### config.mk
export PLATFORM = ihp-sg13g2
export DESIGN_NAME = load_store_unit
export DESIGN_NICKNAME = d
export VERILOG_FILES = /design/src/rtl/riscv_pkg.sv /design/src/rtl/lsu_decode.sv /design/src/rtl/load_store_unit.sv
export SDC_FILE = /design/constraint.sdc
export NUM_CORES = 1
export LEC_CHECK = 0
export BUFFER_PORTS_ARGS = -buffer_cell sg13g2_buf_1
export CAP_MARGIN = 20
export CORE_ASPECT_RATIO = 1.75
export CORE_MARGIN = 20
export CORE_UTILIZATION = 45
export CTS_CLUSTER_SIZE = 4
export DETAILED_ROUTE_END_ITERATION = 8
export PLACE_DENSITY_LB_ADDON = 0.2
export SLEW_MARGIN = 5
export SYNTH_ARGS = -nofsm -noshare
export SYNTH_HDL_FRONTEND = slang
export SYNTH_SLANG_ARGS = --single-unit
### constraint.sdc
create_clock -name clk -period 5.3 [get_ports clk]
set_input_delay 0.265 -clock clk [delete_from_list [all_inputs] [get_ports clk]]
set_output_delay 0.265 -clock clk [all_outputs]
set_load 0.05 [all_outputs]
### src/rtl/riscv_pkg.sv
// Shared RISC-V definitions for the load/store path: access widths, funct3 codes,
// LSU fault codes, LSU states and the load-extension helper.
package riscv_pkg;

  localparam int XLEN = 32;
  localparam logic [XLEN-1:0] CODE_START = 32'h8000_0000;
  localparam logic [XLEN-1:0] DATA_START = 32'hC000_0000;

  typedef enum logic [1:0] {
    BYTE     = 2'd0,
    HALFWORD = 2'd1,
    WORD     = 2'd2
  } Width;

  typedef enum logic [1:0] {
    NONE       = 2'd0,
    MISALIGNED = 2'd1,
    ACCESS     = 2'd2,
    ILLEGAL    = 2'd3
  } LsuFault;

  typedef enum logic [2:0] {
    LSU_IDLE,
    LSU_ISSUE,
    LSU_ARM,
    LSU_WAIT,
    LSU_RESP
  } lsu_state_e;

  localparam logic [2:0] F3_B  = 3'b000;
  localparam logic [2:0] F3_H  = 3'b001;
  localparam logic [2:0] F3_W  = 3'b010;
  localparam logic [2:0] F3_BU = 3'b100;
  localparam logic [2:0] F3_HU = 3'b101;

  function automatic logic [XLEN-1:0] extend_load(input logic [XLEN-1:0] data,
                                                  input Width w,
                                                  input logic sign_ext);
    logic [XLEN-1:0] r;
    case (w)
      BYTE:     r = {{24{sign_ext & data[7]}}, data[7:0]};
      HALFWORD: r = {{16{sign_ext & data[15]}}, data[15:0]};
      default:  r = data;
    endcase
    return r;
  endfunction

endpackage

### src/rtl/lsu_decode.sv
// Combinational decode of a load/store request: width, sign, fault, aligned address, store data.
// Misaligned halfword/word accesses trap when LSU_MISALIGN_TRAP_EN is defined, else align down.
module lsu_decode
  import riscv_pkg::*;
#(
  parameter logic [31:0] DATA_BASE  = DATA_START,
  parameter int unsigned DATA_BYTES = 65536
) (
  input  logic [2:0]  funct3,
  input  logic        store,
  input  logic [31:0] addr,
  input  logic [31:0] wdata,
  output Width        width,
  output logic        sign_ext,
  output LsuFault     fault,
  output logic [31:0] addr_aligned,
  output logic [31:0] wdata_masked
);

  logic        illegal;
  logic        misaligned;
  logic        out_of_window;
  logic [1:0]  span;
  logic [32:0] last_byte;
  logic [32:0] window_end;

  always_comb begin
    illegal = 1'b0;
    width   = BYTE;
    span    = 2'd0;
    case (funct3)
      F3_B, F3_BU: begin width = BYTE;     span = 2'd0; end
      F3_H, F3_HU: begin width = HALFWORD; span = 2'd1; end
      F3_W:        begin width = WORD;     span = 2'd3; end
      default:     illegal = 1'b1;
    endcase
    if (store && funct3[2]) illegal = 1'b1;
    sign_ext = ~funct3[2];

    addr_aligned = addr;
    misaligned   = 1'b0;
`ifdef LSU_MISALIGN_TRAP_EN
    misaligned = |(addr[1:0] & span);
`else
    addr_aligned[1:0] = addr[1:0] & ~span;
`endif

    // 33-bit compare so an access running past 0xFFFF_FFFF cannot wrap into range
    last_byte     = {1'b0, addr_aligned} + {31'b0, span};
    window_end    = {1'b0, DATA_BASE} + 33'(DATA_BYTES);
    out_of_window = (addr_aligned < DATA_BASE) || (last_byte >= window_end);

    if (illegal)            fault = ILLEGAL;
    else if (misaligned)    fault = MISALIGNED;
    else if (out_of_window) fault = ACCESS;
    else                    fault = NONE;

    case (width)
      BYTE:     wdata_masked = {24'b0, wdata[7:0]};
      HALFWORD: wdata_masked = {16'b0, wdata[15:0]};
      default:  wdata_masked = wdata;
    endcase
  end

endmodule

### src/rtl/load_store_unit.sv
// Load/store unit between execute and the memory data port; one request in flight at a time.
// Misaligned behaviour is selected in lsu_decode by LSU_MISALIGN_TRAP_EN.
//
// state     | meaning
// ----------+---------------------------------------------------------------
// LSU_IDLE  | req_ready=1; accept, decode, go to ISSUE or straight to RESP on fault
// LSU_ISSUE | one-cycle read/write request pulse to memory
// LSU_ARM   | busy_main ignored while the memory raises it
// LSU_WAIT  | wait for busy_main low, capture load data
// LSU_RESP  | resp_valid pulse, then back to IDLE
module load_store_unit
  import riscv_pkg::*;
#(
  parameter logic [31:0] DATA_BASE  = DATA_START,
  parameter int unsigned DATA_BYTES = 65536
) (
  input  logic        clk,
  input  logic        rst,
  input  logic        req_valid,
  output logic        req_ready,
  input  logic        req_store,
  input  logic [2:0]  req_funct3,
  input  logic [31:0] req_addr,
  input  logic [31:0] req_wdata,
  output logic        resp_valid,
  output logic [31:0] resp_rdata,
  output logic [1:0]  resp_fault,
  output logic [31:0] address_main,
  output logic [3:0]  width,
  output logic        read_request_main,
  output logic        write_request_main,
  output logic [31:0] write_data_main,
  input  logic [31:0] data_main,
  input  logic        busy_main
);

  lsu_state_e  state, state_next;
  Width        dec_width, op_width;
  logic        dec_sign, op_sign, op_store;
  LsuFault     dec_fault;
  logic [31:0] dec_addr, dec_wdata;
  logic        xfer;
  logic        load_done;

  lsu_decode #(
    .DATA_BASE (DATA_BASE),
    .DATA_BYTES(DATA_BYTES)
  ) u_decode (
    .funct3      (req_funct3),
    .store       (req_store),
    .addr        (req_addr),
    .wdata       (req_wdata),
    .width       (dec_width),
    .sign_ext    (dec_sign),
    .fault       (dec_fault),
    .addr_aligned(dec_addr),
    .wdata_masked(dec_wdata)
  );

  // Gated by rst so execute never sees ready while reset is held
  assign req_ready = (state == LSU_IDLE) && !rst;
  assign xfer      = req_valid && req_ready;
  assign load_done = (state == LSU_WAIT) && !busy_main && !op_store;
  assign width     = {2'b00, op_width};

  always_ff @(posedge clk or posedge rst) begin
    if (rst) state <= LSU_IDLE;
    else     state <= state_next;
  end

  always_comb begin
    state_next         = state;
    read_request_main  = 1'b0;
    write_request_main = 1'b0;
    resp_valid         = 1'b0;
    case (state)
      LSU_IDLE: begin
        if (xfer) state_next = (dec_fault != NONE) ? LSU_RESP : LSU_ISSUE;
      end
      LSU_ISSUE: begin
        read_request_main  = !op_store;
        write_request_main = op_store;
        state_next         = LSU_ARM;
      end
      LSU_ARM:  state_next = LSU_WAIT;
      LSU_WAIT: begin
        if (!busy_main) state_next = LSU_RESP;
      end
      LSU_RESP: begin
        resp_valid = 1'b1;
        state_next = LSU_IDLE;
      end
      default:  state_next = LSU_IDLE;
    endcase
  end

  // Memory-side fields only move on an accepted, fault-free request so they stay
  // stable from ISSUE through WAIT
  always_ff @(posedge clk or posedge rst) begin
    if (rst) begin
      op_store        <= 1'b0;
      op_sign         <= 1'b0;
      op_width        <= BYTE;
      address_main    <= '0;
      write_data_main <= '0;
      resp_rdata      <= '0;
      resp_fault      <= NONE;
    end else begin
      if (xfer) begin
        resp_fault <= dec_fault;
        resp_rdata <= '0;
        if (dec_fault == NONE) begin
          op_store        <= req_store;
          op_sign         <= dec_sign;
          op_width        <= dec_width;
          address_main    <= dec_addr;
          write_data_main <= dec_wdata;
        end
      end
      if (load_done) resp_rdata <= extend_load(data_main, op_width, op_sign);
    end
  end

endmodule

After elaboration in Yosys (flattened, before gate mapping)

Index checks and enable logic that the tools add are counted.

Output and inout port bits: 106
Register bits: 105

Multiplexer cells: 17
Reductions and logical operators: 20
Add/subtract/negate cells: 1
$lt $le $gt $ge: 2
Equality and inequality tests: 12
Bitwise operators: 5

Operators with widths:

| kind                 | count |
|---|---|
| $pmux 32 s2          | 2 |
| $mux 32              | 2 |
| $add 32x2->33        | 1 |
| $ge 33x32->1 const B | 1 |
| $lt 32x32->1 const B | 1 |
| $pmux 3 s4           | 1 |
| $eq 3x2->1 const B   | 3 |
| $eq 3x3->1 const B   | 3 |
| $mux 3               | 3 |
| $pmux 2 s2           | 2 |
| $eq 3x1->1 const B   | 2 |
| $logic_not 2->1      | 3 |
| $logic_not 3->1      | 2 |
| $logic_and 1x1->1    | 5 |
| $mux 1               | 5 |
| $reduce_or 5->1      | 1 |
| $eq 2x1->1 const B   | 2 |
| $mux 2               | 2 |
| $ne 2x2->1 const B   | 2 |
| $reduce_and 2->1     | 2 |
| $reduce_bool 2->1    | 2 |
| $logic_not 1->1      | 3 |
| $and 1x1->1          | 2 |
| $and 2x2->2          | 1 |
| 4 further kinds      | 4 |

Depth between registers and ports, before layout

Gate-level depths: netlist of the first run.

Depth in word-level cells: 14
Depth in mapped cells: 7

By module

A second synthesis of the first run with hierarchy kept.

Cell total of the unflattened synthesis: 446
Area total of the unflattened synthesis: 9229.9 µm²

By module, submodules not included:

| module          | sequential area each (µm²) | times used | cells each | area an instance (µm²) |
|---|---|---|---|---|
| load_store_unit | 5143.8                     | 1          | 364        | 8527.7 |
| lsu_decode      | 0.0                        | 1          | 82         | 702.2 |

Least setup slack after synthesis of the first run

OpenSTA, ideal clock, no wires.

Path type: input to register
Start: input port rst
End: register address_main[0]
Arrival time: 1.434 ns
Cell stages on the path: 6
Setup slack: 3.742 ns
Path through: nor4_2 nand2_2 nor4_2 buf_8 buf_16 mux2_1

Longest elaborated chain between the ends: 4

Ends and longest elaborated chain:

| element                    | RTL line               | source |
|---|---|---|
| start, declared            | load_store_unit.sv:18  | `input logic rst,` |
| $logic_not 1->1 (no line)  | n/a                    |  |
| $logic_and 1x1->1          | load_store_unit.sv:61  | `assign req_ready = (state == LSU_IDLE) && !rst;` |
| $logic_and 1x1->1          | load_store_unit.sv:62  | `assign xfer = req_valid && req_ready;` |
| $reduce_and 2->1 (no line) | n/a                    |  |
| end signal, assigned       | load_store_unit.sv:116 | `address_main <= dec_addr;` |
| end, declared              | load_store_unit.sv:28  | `output logic [31:0] address_main,` |

Every way passes these cells.
A chain may end at the register's enable or synchronous reset.

Final worst setup path of the first run

Start: register state[0]
End: register write_data_main[27]

Longest elaborated chain between the ends: 4

Ends and longest elaborated chain:

| element                    | RTL line               | source |
|---|---|---|
| start, declared            | load_store_unit.sv:37  | `lsu_state_e state, state_next;` |
| start signal, assigned     | load_store_unit.sv:68  | `else state <= state_next;` |
| $logic_not 3->1            | load_store_unit.sv:61  |  |
| $logic_and 1x1->1          | load_store_unit.sv:61  |  |
| $logic_and 1x1->1          | load_store_unit.sv:62  |  |
| $reduce_and 2->1 (no line) | n/a                    |  |
| end signal, assigned       | load_store_unit.sv:117 | `write_data_main <= dec_wdata;` |
| end, declared              | load_store_unit.sv:32  | `output logic [31:0] write_data_main,` |

Every way passes these cells.

==> reports/results.ini, run 1 <==
[layout]
nNetsFinal = 707
utilization_pct = 58.9
drive_gt1_share_pct = 3.95
syn2layout_area_growth_pct = 26.5
diodes = 0
final_cells = 608

[critical_path]
cp_max_fo = 8
cp.arrival_ps = 2230
r2r_start = state[0]
crit_required_ps = 5470
path_class = reg -> reg
start_kind = flop
cp-end-kind = flop
rr_endpoint = write_data_main[27]
r2r_cells = 7
ff2ff_setup_slack_ps = 3240

[power]
power_frac_comb_pct = 8.5
power_density_nw_per_um2 = 190
sw_frac_of_total_pct = 17.9
power.clock.fraction_pct = 34.1
ir_drop_mv = 1.55
p_int_w = 0.00162
switchingPower_w = 0.000353
leakage_nw = 515
sequentialPowerShare_pct = 57.4

[logic_synthesis]
synth.most_common_cell = dfrbpq_1
ys_top_cells_by_count = dfrbpq_1, mux2_1, and2_1
postSynthCellCount = 361
synth_area_sq_um = 8240
ys_seq_area_share_pct = 62.4
synth_area_leaders = dfrbpq_1, mux2_1, and2_1, a21o_1, a21oi_1
synth_top_area_cell = dfrbpq_1
ys_warn_count = 1
synth.avg_cell_area_sq_um = 22.8
synth_ff_type = dfrbpq_1
synth_xor_area_share_pct = 0
synth_top_area_share_pct = 62.4
ys_types = 26
yosys.area_share.simple_pct = 10.7
synthMuxAreaShare_pct = 12.0
synth_compound_area_share_pct = 9.27
synth_comb_area_leader = multiplexers
yosys_register_bits = 105

[grt]
grt_pass1_wl_mm = 26.8
grt_pass1_vias = 3669
grt_overflow = 0
grt_usage_pct = 7.96
grt_max_degree = 17
antenna_found_initial = 0

[detailed_routing]
firstDrtPassIters = 4
post_drt_via_cell_ratio = 5.47
final_antenna_net_count = 0
drc_errors = 0
dr_total_vias = 3326
drt-total-wl_mm = 17.8
wl_per_cell_um = 29.3
drt-initial-drc-count = 156

[clock_network]
htreeDepth = 4
cts_root_buf = buf_8
cts.clk_slew.worst_paths_ps = 30
clk_latency_ps = 300
hold_buffers = 0
cts_setup_buffers = 0
cts.sinks = 105
cts_resized = 0
cts_made_buffers = 17
clk_path_buf_depth = 2
cts_tree = done

[timing]
drv_slew = 0
skew_ps = 9.83
worstMarginPinSlew_ps = 529
fmax_mhz = 485
period_minus_slack_ps = 2060
setup_violations = 0
hold_violations = 0
setup_tns_ps = 0
min_period_over_period_pct = 38.9
slew_headroom_pct = 78.9
rsz0062_at_grt = no
drv_fanout = 1

[die]
row_count = 46
die_x_um = 142
start_util_pct = 46.6
tap_cells = 0
dieArea_sq_um = 31200
fp.dieH_um = 219
ioPinCount = 210
coreArea_sq_um = 17700

[min_path]
min_path_cells = 2
hold_class = in -> reg
whs_endpoint = address_main[10]
hold_start = req_addr[10]

[placement]
gp_congestion = 0.626
portBuffers = 207
hpwl_mm = 15.1
place_inst = 584

[outcome]
violations = fanout limit
outcome = finished with violations

[flow_run]
maxCapViolCount = 0

[worst max-delay path by stage]
stage,start,cells after the start,to
2_1_floorplan,rst,1,address_main[0]
3_3_place_gp,rst,8,write_data_main[10]
3_5_place_dp,rst,8,address_main[3]
4_1_cts,state[0],7,address_main[0]
5_1_grt,state[0],7,write_data_main[14]
6_report,state[0],7,write_data_main[27]
[state kept, by name, indices dropped and copies added, names as in the netlist]
name / count
state: 3
write_data_main: 32
op_width: 2
resp_rdata: 32
resp_fault: 2
address_main: 32
op_store: 1
op_sign: 1
[cells in the final DEF, fill, tap and decap left out, drive strengths merged]
cell and count:
buf 266, dfrbpq 105, mux2 54, and2 48, a21o 33, a21oi 26, nand2 20, inv 13
o21ai 12, nor2 7, nor3 5, nor2b 4, nor4 4, nand2b 3, nand3b 3, tielo 2
nand4 1, or4 1, nand3 1
[layer usage]
| layer | share of wire, % | wire length, um | track usage, % | vias to the layer above |
|---|---|---|---|---|
| Metal1 | - | - | - | 1799 |
| Metal2 | 51 | 9010 | 19.2 | 1502 |
| Metal3 | 49 | 8690 | 13.2 | 25 |
| Metal4 | 0.73 | 131 | 0 | 0 |
| Metal5 | 0 | 0 | 0 | - |
[critical path, cell delays in order, from the launching register on]
cell and delay (ps):
dfrbpq_1 230, nor4_2 230, nand2_2 180, nor4_2 370
buf_1 250, buf_1 220, buf_1 250, mux2_1 210
[area by class of cell]
type                       instances  area, sq um
sequential                       105         5140
clock inverter                     7         38.1
timing repair buffer             249         1810
multi-input combinational        222         2630
clock buffer                      17          749
fill                             934         7280
inverter                           6         32.7
tie                                2         14.5
[power groups by stage]
stage / Sequential [W] / Combinational (W) / Clock [W]
finish: 0.00113 / 0.000168 / 0.000675
global route: 0.00114 / 0.000184 / 0.000714
CTS: 0.00113 / 0.000171 / 0.000686
detailed placement: 0.00114 / 0.000169 / 0
global placement: 0.00114 / 0.000167 / 0
floorplan: 0.00118 / 0.0000763 / 0
[kinds of logic after synthesis]
group | Yosys count
other | 1
muxes | 54
AOI/OAI and AO/OA | 71
DFF | 105
buffers and inverters | 33
and+or+nand+nor | 97
[stage by stage]
stage | power (W) | hold WS [ps] | setup WS (ps) | area, sq um
3_3_place_gp | 0.00131 | 262 | 3290 | 9630
2_1_floorplan | 0.00126 | 276 | 3020 | 8240
6_report | 0.00198 | 151 | 3240 | 10400
3_5_place_dp | 0.00131 | 263 | 3170 | 9630
4_1_cts | 0.00199 | 135 | 3230 | 10400
5_1_grt | 0.00204 | 113 | 3040 | 10400
Power figures use the tool's default switching activity.
==> run 2, diff against run 1 <==
- ABC_AREA: not set -> 1
- clock period: 5.3 -> 1.7 ns (I/O delays scaled with it)
==> reports/results.ini, run 2 <==
[logic_synthesis]
synth_top_area_share_pct = 58.2
synth_ff_type = dfrbpq_1
postSynthCellCount = 559
yosys_register_bits = 105
ys_seq_area_share_pct = 58.2
synth_top_area_cell = dfrbpq_1
ys_top_cells_by_count = nand2_1, dfrbpq_1, inv_1
synth.most_common_cell = nand2_1
synth_area_sq_um = 8840
ys_warn_count = 1
synth_area_leaders = dfrbpq_1, nand2_1, nand3_1, o21ai_1, nor2b_1
ys_types = 21
synth.avg_cell_area_sq_um = 15.8

[placement]
place_inst = 796
gp_congestion = 0.612
hpwl_mm = 17.4
portBuffers = 207

[critical_path]
cp-end-kind = flop
crit_required_ps = 1880
path_class = reg -> reg
r2r_cells = 10
cp_max_fo = 8
start_kind = flop
cp.arrival_ps = 1510

[timing]
drv_slew = 0
setup_violations = 0
period_minus_slack_ps = 1340
skew_ps = 3.37
fmax_mhz = 748
min_period_over_period_pct = 78.6
worstMarginPinSlew_ps = 257
setup_tns_ps = 0
rsz0062_at_grt = no
drv_fanout = 1
slew_headroom_pct = 89.8
hold_violations = 0

[layout]
layout_commonest_cell = buf_1
syn2layout_area_growth_pct = 32.5
drive_gt1_share_pct = 4.93
final_cells = 852
utilization_pct = 61.2
seq_area_sq_um = 5140
multiInputGateArea_sq_um = 2870
fillers = 1042
nNetsFinal = 951
top_regs = address_main x32, resp_rdata x32, write_data_main x32
mostFrequentLayoutCells = buf_1, nand2_1, dfrbpq_1
diodes = 0

[detailed_routing]
wl_metal3_mm = 10.0
drc_errors = 0
metal4WireLength_um = 430
wl_per_cell_um = 25.2
dr_total_vias = 4573
post_drt_via_cell_ratio = 5.37
drt-total-wl_mm = 21.5
drt-initial-drc-count = 154
final_antenna_net_count = 0
firstDrtPassIters = 5
wl_metal2_mm = 11.0

[die]
die_x_um = 146
coreArea_sq_um = 19200
tap_cells = 0
start_util_pct = 46.1
dieArea_sq_um = 32900
fp.dieH_um = 225
ioPinCount = 210
row_count = 48

[clock_network]
htreeDepth = 4
cts_resized = 0
clk_path_buf_depth = 2
cts_tree = done
clk_latency_ps = 300
cts_root_buf = buf_8
cts.sinks = 105
cts.clk_slew.worst_paths_ps = 30
cts_made_buffers = 17

[min_path]
hold_class = in -> reg
min_path_cells = 4

[grt]
grt_pass1_vias = 4780
grt_overflow = 0
grt_max_degree = 17
antenna_found_initial = 0
grt_pass1_wl_mm = 33.2
grt_usage_pct = 9.00

[outcome]
violations = fanout limit
outcome = finished with violations

[power]
leakage_nw = 530
ir_drop_mv = 6.61
power_density_nw_per_um2 = 517

[flow_run]
maxCapViolCount = 0

run 2: cell types whose count changed in the layout (fill, tap and decap cells not counted), sizes merged, moves of 32 or more:
cell         change
mux2            -54
dlygate4sd3     +32
inv             +67
and2            -47
o21ai           +45
nand2          +141
a21o            -33
nor2b           +38
nand3           +56
run 2: logic make-up (layout without fill, tap and decap cells):
| kind of cell | Yosys count | after routing | synth area share [%] |
|---|---|---|---|
| buffers and inverters | 104 | 396 | 9.32 |
| DFF | 105 | 105 | 58.2 |
| and+or+nand+nor | 289 | 289 | 26.3 |
| other | 1 | 2 | 0.0821 |
| AOI/OAI and AO/OA | 60 | 60 | 6.16 |
run 2: per-stage QoR:
| step | total power, W | area [sq um] | hold WS, ps | setup WS (ps) |
|---|---|---|---|---|
| finish | 0.00606 | 11700 | 20.2 | 363 |
| global route | 0.00624 | 11700 | 15.2 | 248 |
| CTS | 0.00610 | 11700 | 3.04 | 352 |
| detailed placement | 0.00391 | 10400 | 253 | 361 |
| global placement | 0.00390 | 10400 | 252 | 416 |
| floorplan | 0.00377 | 8850 | 192 | 297 |
run 2: final timing paths:
path	end	start	slack, ps
max	resp_rdata[11]	state[0]	360
min	op_sign	req_funct3[2]	20
max reg2reg	resp_rdata[11]	state[0]	360
min reg2reg	address_main[24]	address_main[24]	270
max in group asynchronous	write_data_main[2]	rst	970
min in group asynchronous	resp_fault[0]	rst	60
run 2: final cells by class:
| type | instances | share of cell area [%] |
|---|---|---|
| Clock buffer | 17 | 6.39 |
| Clock inverter | 7 | 0.325 |
| Tie cell | 2 | 0.124 |
| Inverter | 73 | 3.55 |
| Multi-Input combinational cell | 349 | 24.5 |
| Sequential cell | 105 | 43.9 |
| Timing Repair Buffer | 299 | 21.3 |
run 2: critical path, stage by stage (launching register included):
cell and delay [ps]:
dfrbpq_1 200, nor2_2 90, nand2_2 80, nor2_2 80
nand2_2 80, inv_2 90, buf_1 190, nor2_2 100
inv_4 60, buf_1 170, o21ai_1 90
run 2: what timing repair did:
item                      in CTS  in global routing
hold buffers                  32                  0
setup buffers                  0                  0
hold endpoints to repair      32                  0
run 2: metal layers:
| layer | global-route usage [%] | share of wire (%) | up-vias |
|---|---|---|---|
| Metal4 | 0 | 2.0 | 2 |
| Metal1 | - | - | 2394 |
| Metal2 | 22.5 | 51 | 2085 |
| Metal5 | 0 | 0 | - |
| Metal3 | 14.4 | 47 | 92 |
run 2: power breakdown:
| part | internal, W | total (W) | switching, W |
|---|---|---|---|
| logic | 0.000179 | 0.000512 | 0.000332 |
| registers | 0.00339 | 0.00341 | 0.0000175 |
| clock network | 0.00142 | 0.00213 | 0.000712 |
| total | 0.00499 | 0.00606 | 0.00106 |
==> run 3, diff against run 2 <==
- ABC_AREA: 1 -> 0
- clock period: 1.7 -> 1.32 ns (I/O delays scaled with it)
==> reports/results.ini, run 3 (synthesis gave the netlist of run 1 again) <==
[grt]
grt_pass1_wl_mm = 27.5
grt_usage_pct = 8.18
grt_pass1_vias = 3777
grt_overflow = 0
antenna_found_initial = 0
grt_max_degree = 17

[timing]
worstMarginPinSlew_ps = 326
fmax_mhz = 793
min_period_over_period_pct = 95.5
skew_ps = 4.63
rsz0062_at_grt = yes
slew_headroom_pct = 87.0
worst_hold_slack_ps = 15.7
setup_violations = 0
period_minus_slack_ps = 1260
hold_violations = 0
setup_tns_ps = 0
drv_fanout = 1
drv_slew = 0

[detailed_routing]
drc_errors = 0
drt-initial-drc-count = 108
post_drt_via_cell_ratio = 5.40
drt-total-wl_mm = 18.9
wl_per_cell_um = 28.6
dr_total_vias = 3565
final_antenna_net_count = 0
firstDrtPassIters = 4

[die]
fp.dieH_um = 219
coreArea_sq_um = 17700
dieArea_sq_um = 31200
start_util_pct = 46.6
row_count = 46
ioPinCount = 210
die_x_um = 142
tap_cells = 0

[layout]
utilization_pct = 63.0
syn2layout_area_growth_pct = 35.3
top_regs = address_main x32, resp_rdata x32, write_data_main x32
nNetsFinal = 759
diodes = 0
drive_gt1_share_pct = 5.91
final_cells = 660
fillers = 898
mostFrequentLayoutCells = buf_1, dfrbpq_1, mux2_1
layout_commonest_cell = buf_1

[outcome]
violations = fanout limit
outcome = finished with violations

[clock_network]
cts_root_buf = buf_8
clk_latency_ps = 290
cts.sinks = 105
htreeDepth = 4
cts.clk_slew.worst_paths_ps = 30
clk_path_buf_depth = 2
cts_made_buffers = 17
cts_tree = done

[critical_path]
cp-end-kind = flop
cp_num_buf_inv = 2
cp_max_fo = 8
path_delay_family = simple AND/OR/NAND/NOR gates
cpMaxStageDelayCell = dfrbpq_2
crit_top_cell = nor4_2
crit_required_ps = 1490
cp.arrival_ps = 1430
slowest_delay_ps = 190
path_class = reg -> reg
start_kind = flop
crit_chain = nor4_2 -> nand2_2 -> nor4_2 -> buf_8 -> buf_1 -> mux2_1

[placement]
gp_congestion = 0.590
hpwl_mm = 15.2
place_inst = 599
portBuffers = 207

[power]
leakage_nw = 483
finalPower_w = 0.00804
power_density_nw_per_um2 = 721
ir_drop_mv = 10.6

[flow_run]
maxCapViolCount = 0

[min_path]
hold_class = in -> reg

[run 3: final timing paths]
kind,from,end,slack (ps),depth (start not counted)
min,busy_main,state[0],20,3
max,state[1],write_data_main[4],60,6
min reg2reg,address_main[28],address_main[28],270,1
min in group asynchronous,rst,state[1],80,2
max reg2reg,state[1],write_data_main[4],60,6
max in group asynchronous,rst,address_main[24],760,4
[run 3: stage by stage]
step	worst slack (ps)	cell area (sq um)
4_1_cts	13.4	11100
6_report	59.5	11100
3_5_place_dp	-89.2	9790
2_1_floorplan	-189	8400
3_3_place_gp	37.1	9780
5_1_grt	-21.4	11100
[run 3: worst min-delay path: stages]
cell	delay [ps]
buf_1	60
o21ai_1	90
a21oi_1	60
[run 3: final cells by class]
cell class / instances / area, sq um / area share, %
inverters: 6 / 34.5 / 0.309
repair buffers: 301 / 2530 / 22.7
tie cells: 2 / 14.5 / 0.130
clock inverters: 7 / 38.1 / 0.342
multi-input cells: 222 / 2630 / 23.6
flip-flops and latches: 105 / 5150 / 46.2
clock buffers: 17 / 749 / 6.72
[run 3: where the power goes]
group / internal, W / switching (W)
combinational: 0.000271 / 0.000507
sequential: 0.00449 / 0.0000546
clock: 0.00183 / 0.000882
total: 0.00659 / 0.00144
[run 3: timing repair]
item	CTS	global route
hold buffers	29	1
cloned	0	0
endpoints found under the setup margin	8	39
hold endpoints to repair	29	1
setup buffers	0	7
gates resized for setup	1	5
pin swaps	0	3
[run 3: metal layers]
layer / vias to the layer above / wire length, um / track usage, %
Metal1: 1905 / - / -
Metal2: 1625 / 10300 / 20.9
Metal3: 35 / 8390 / 12.6
Metal4: 0 / 230 / 0
Metal5: - / 0 / 0
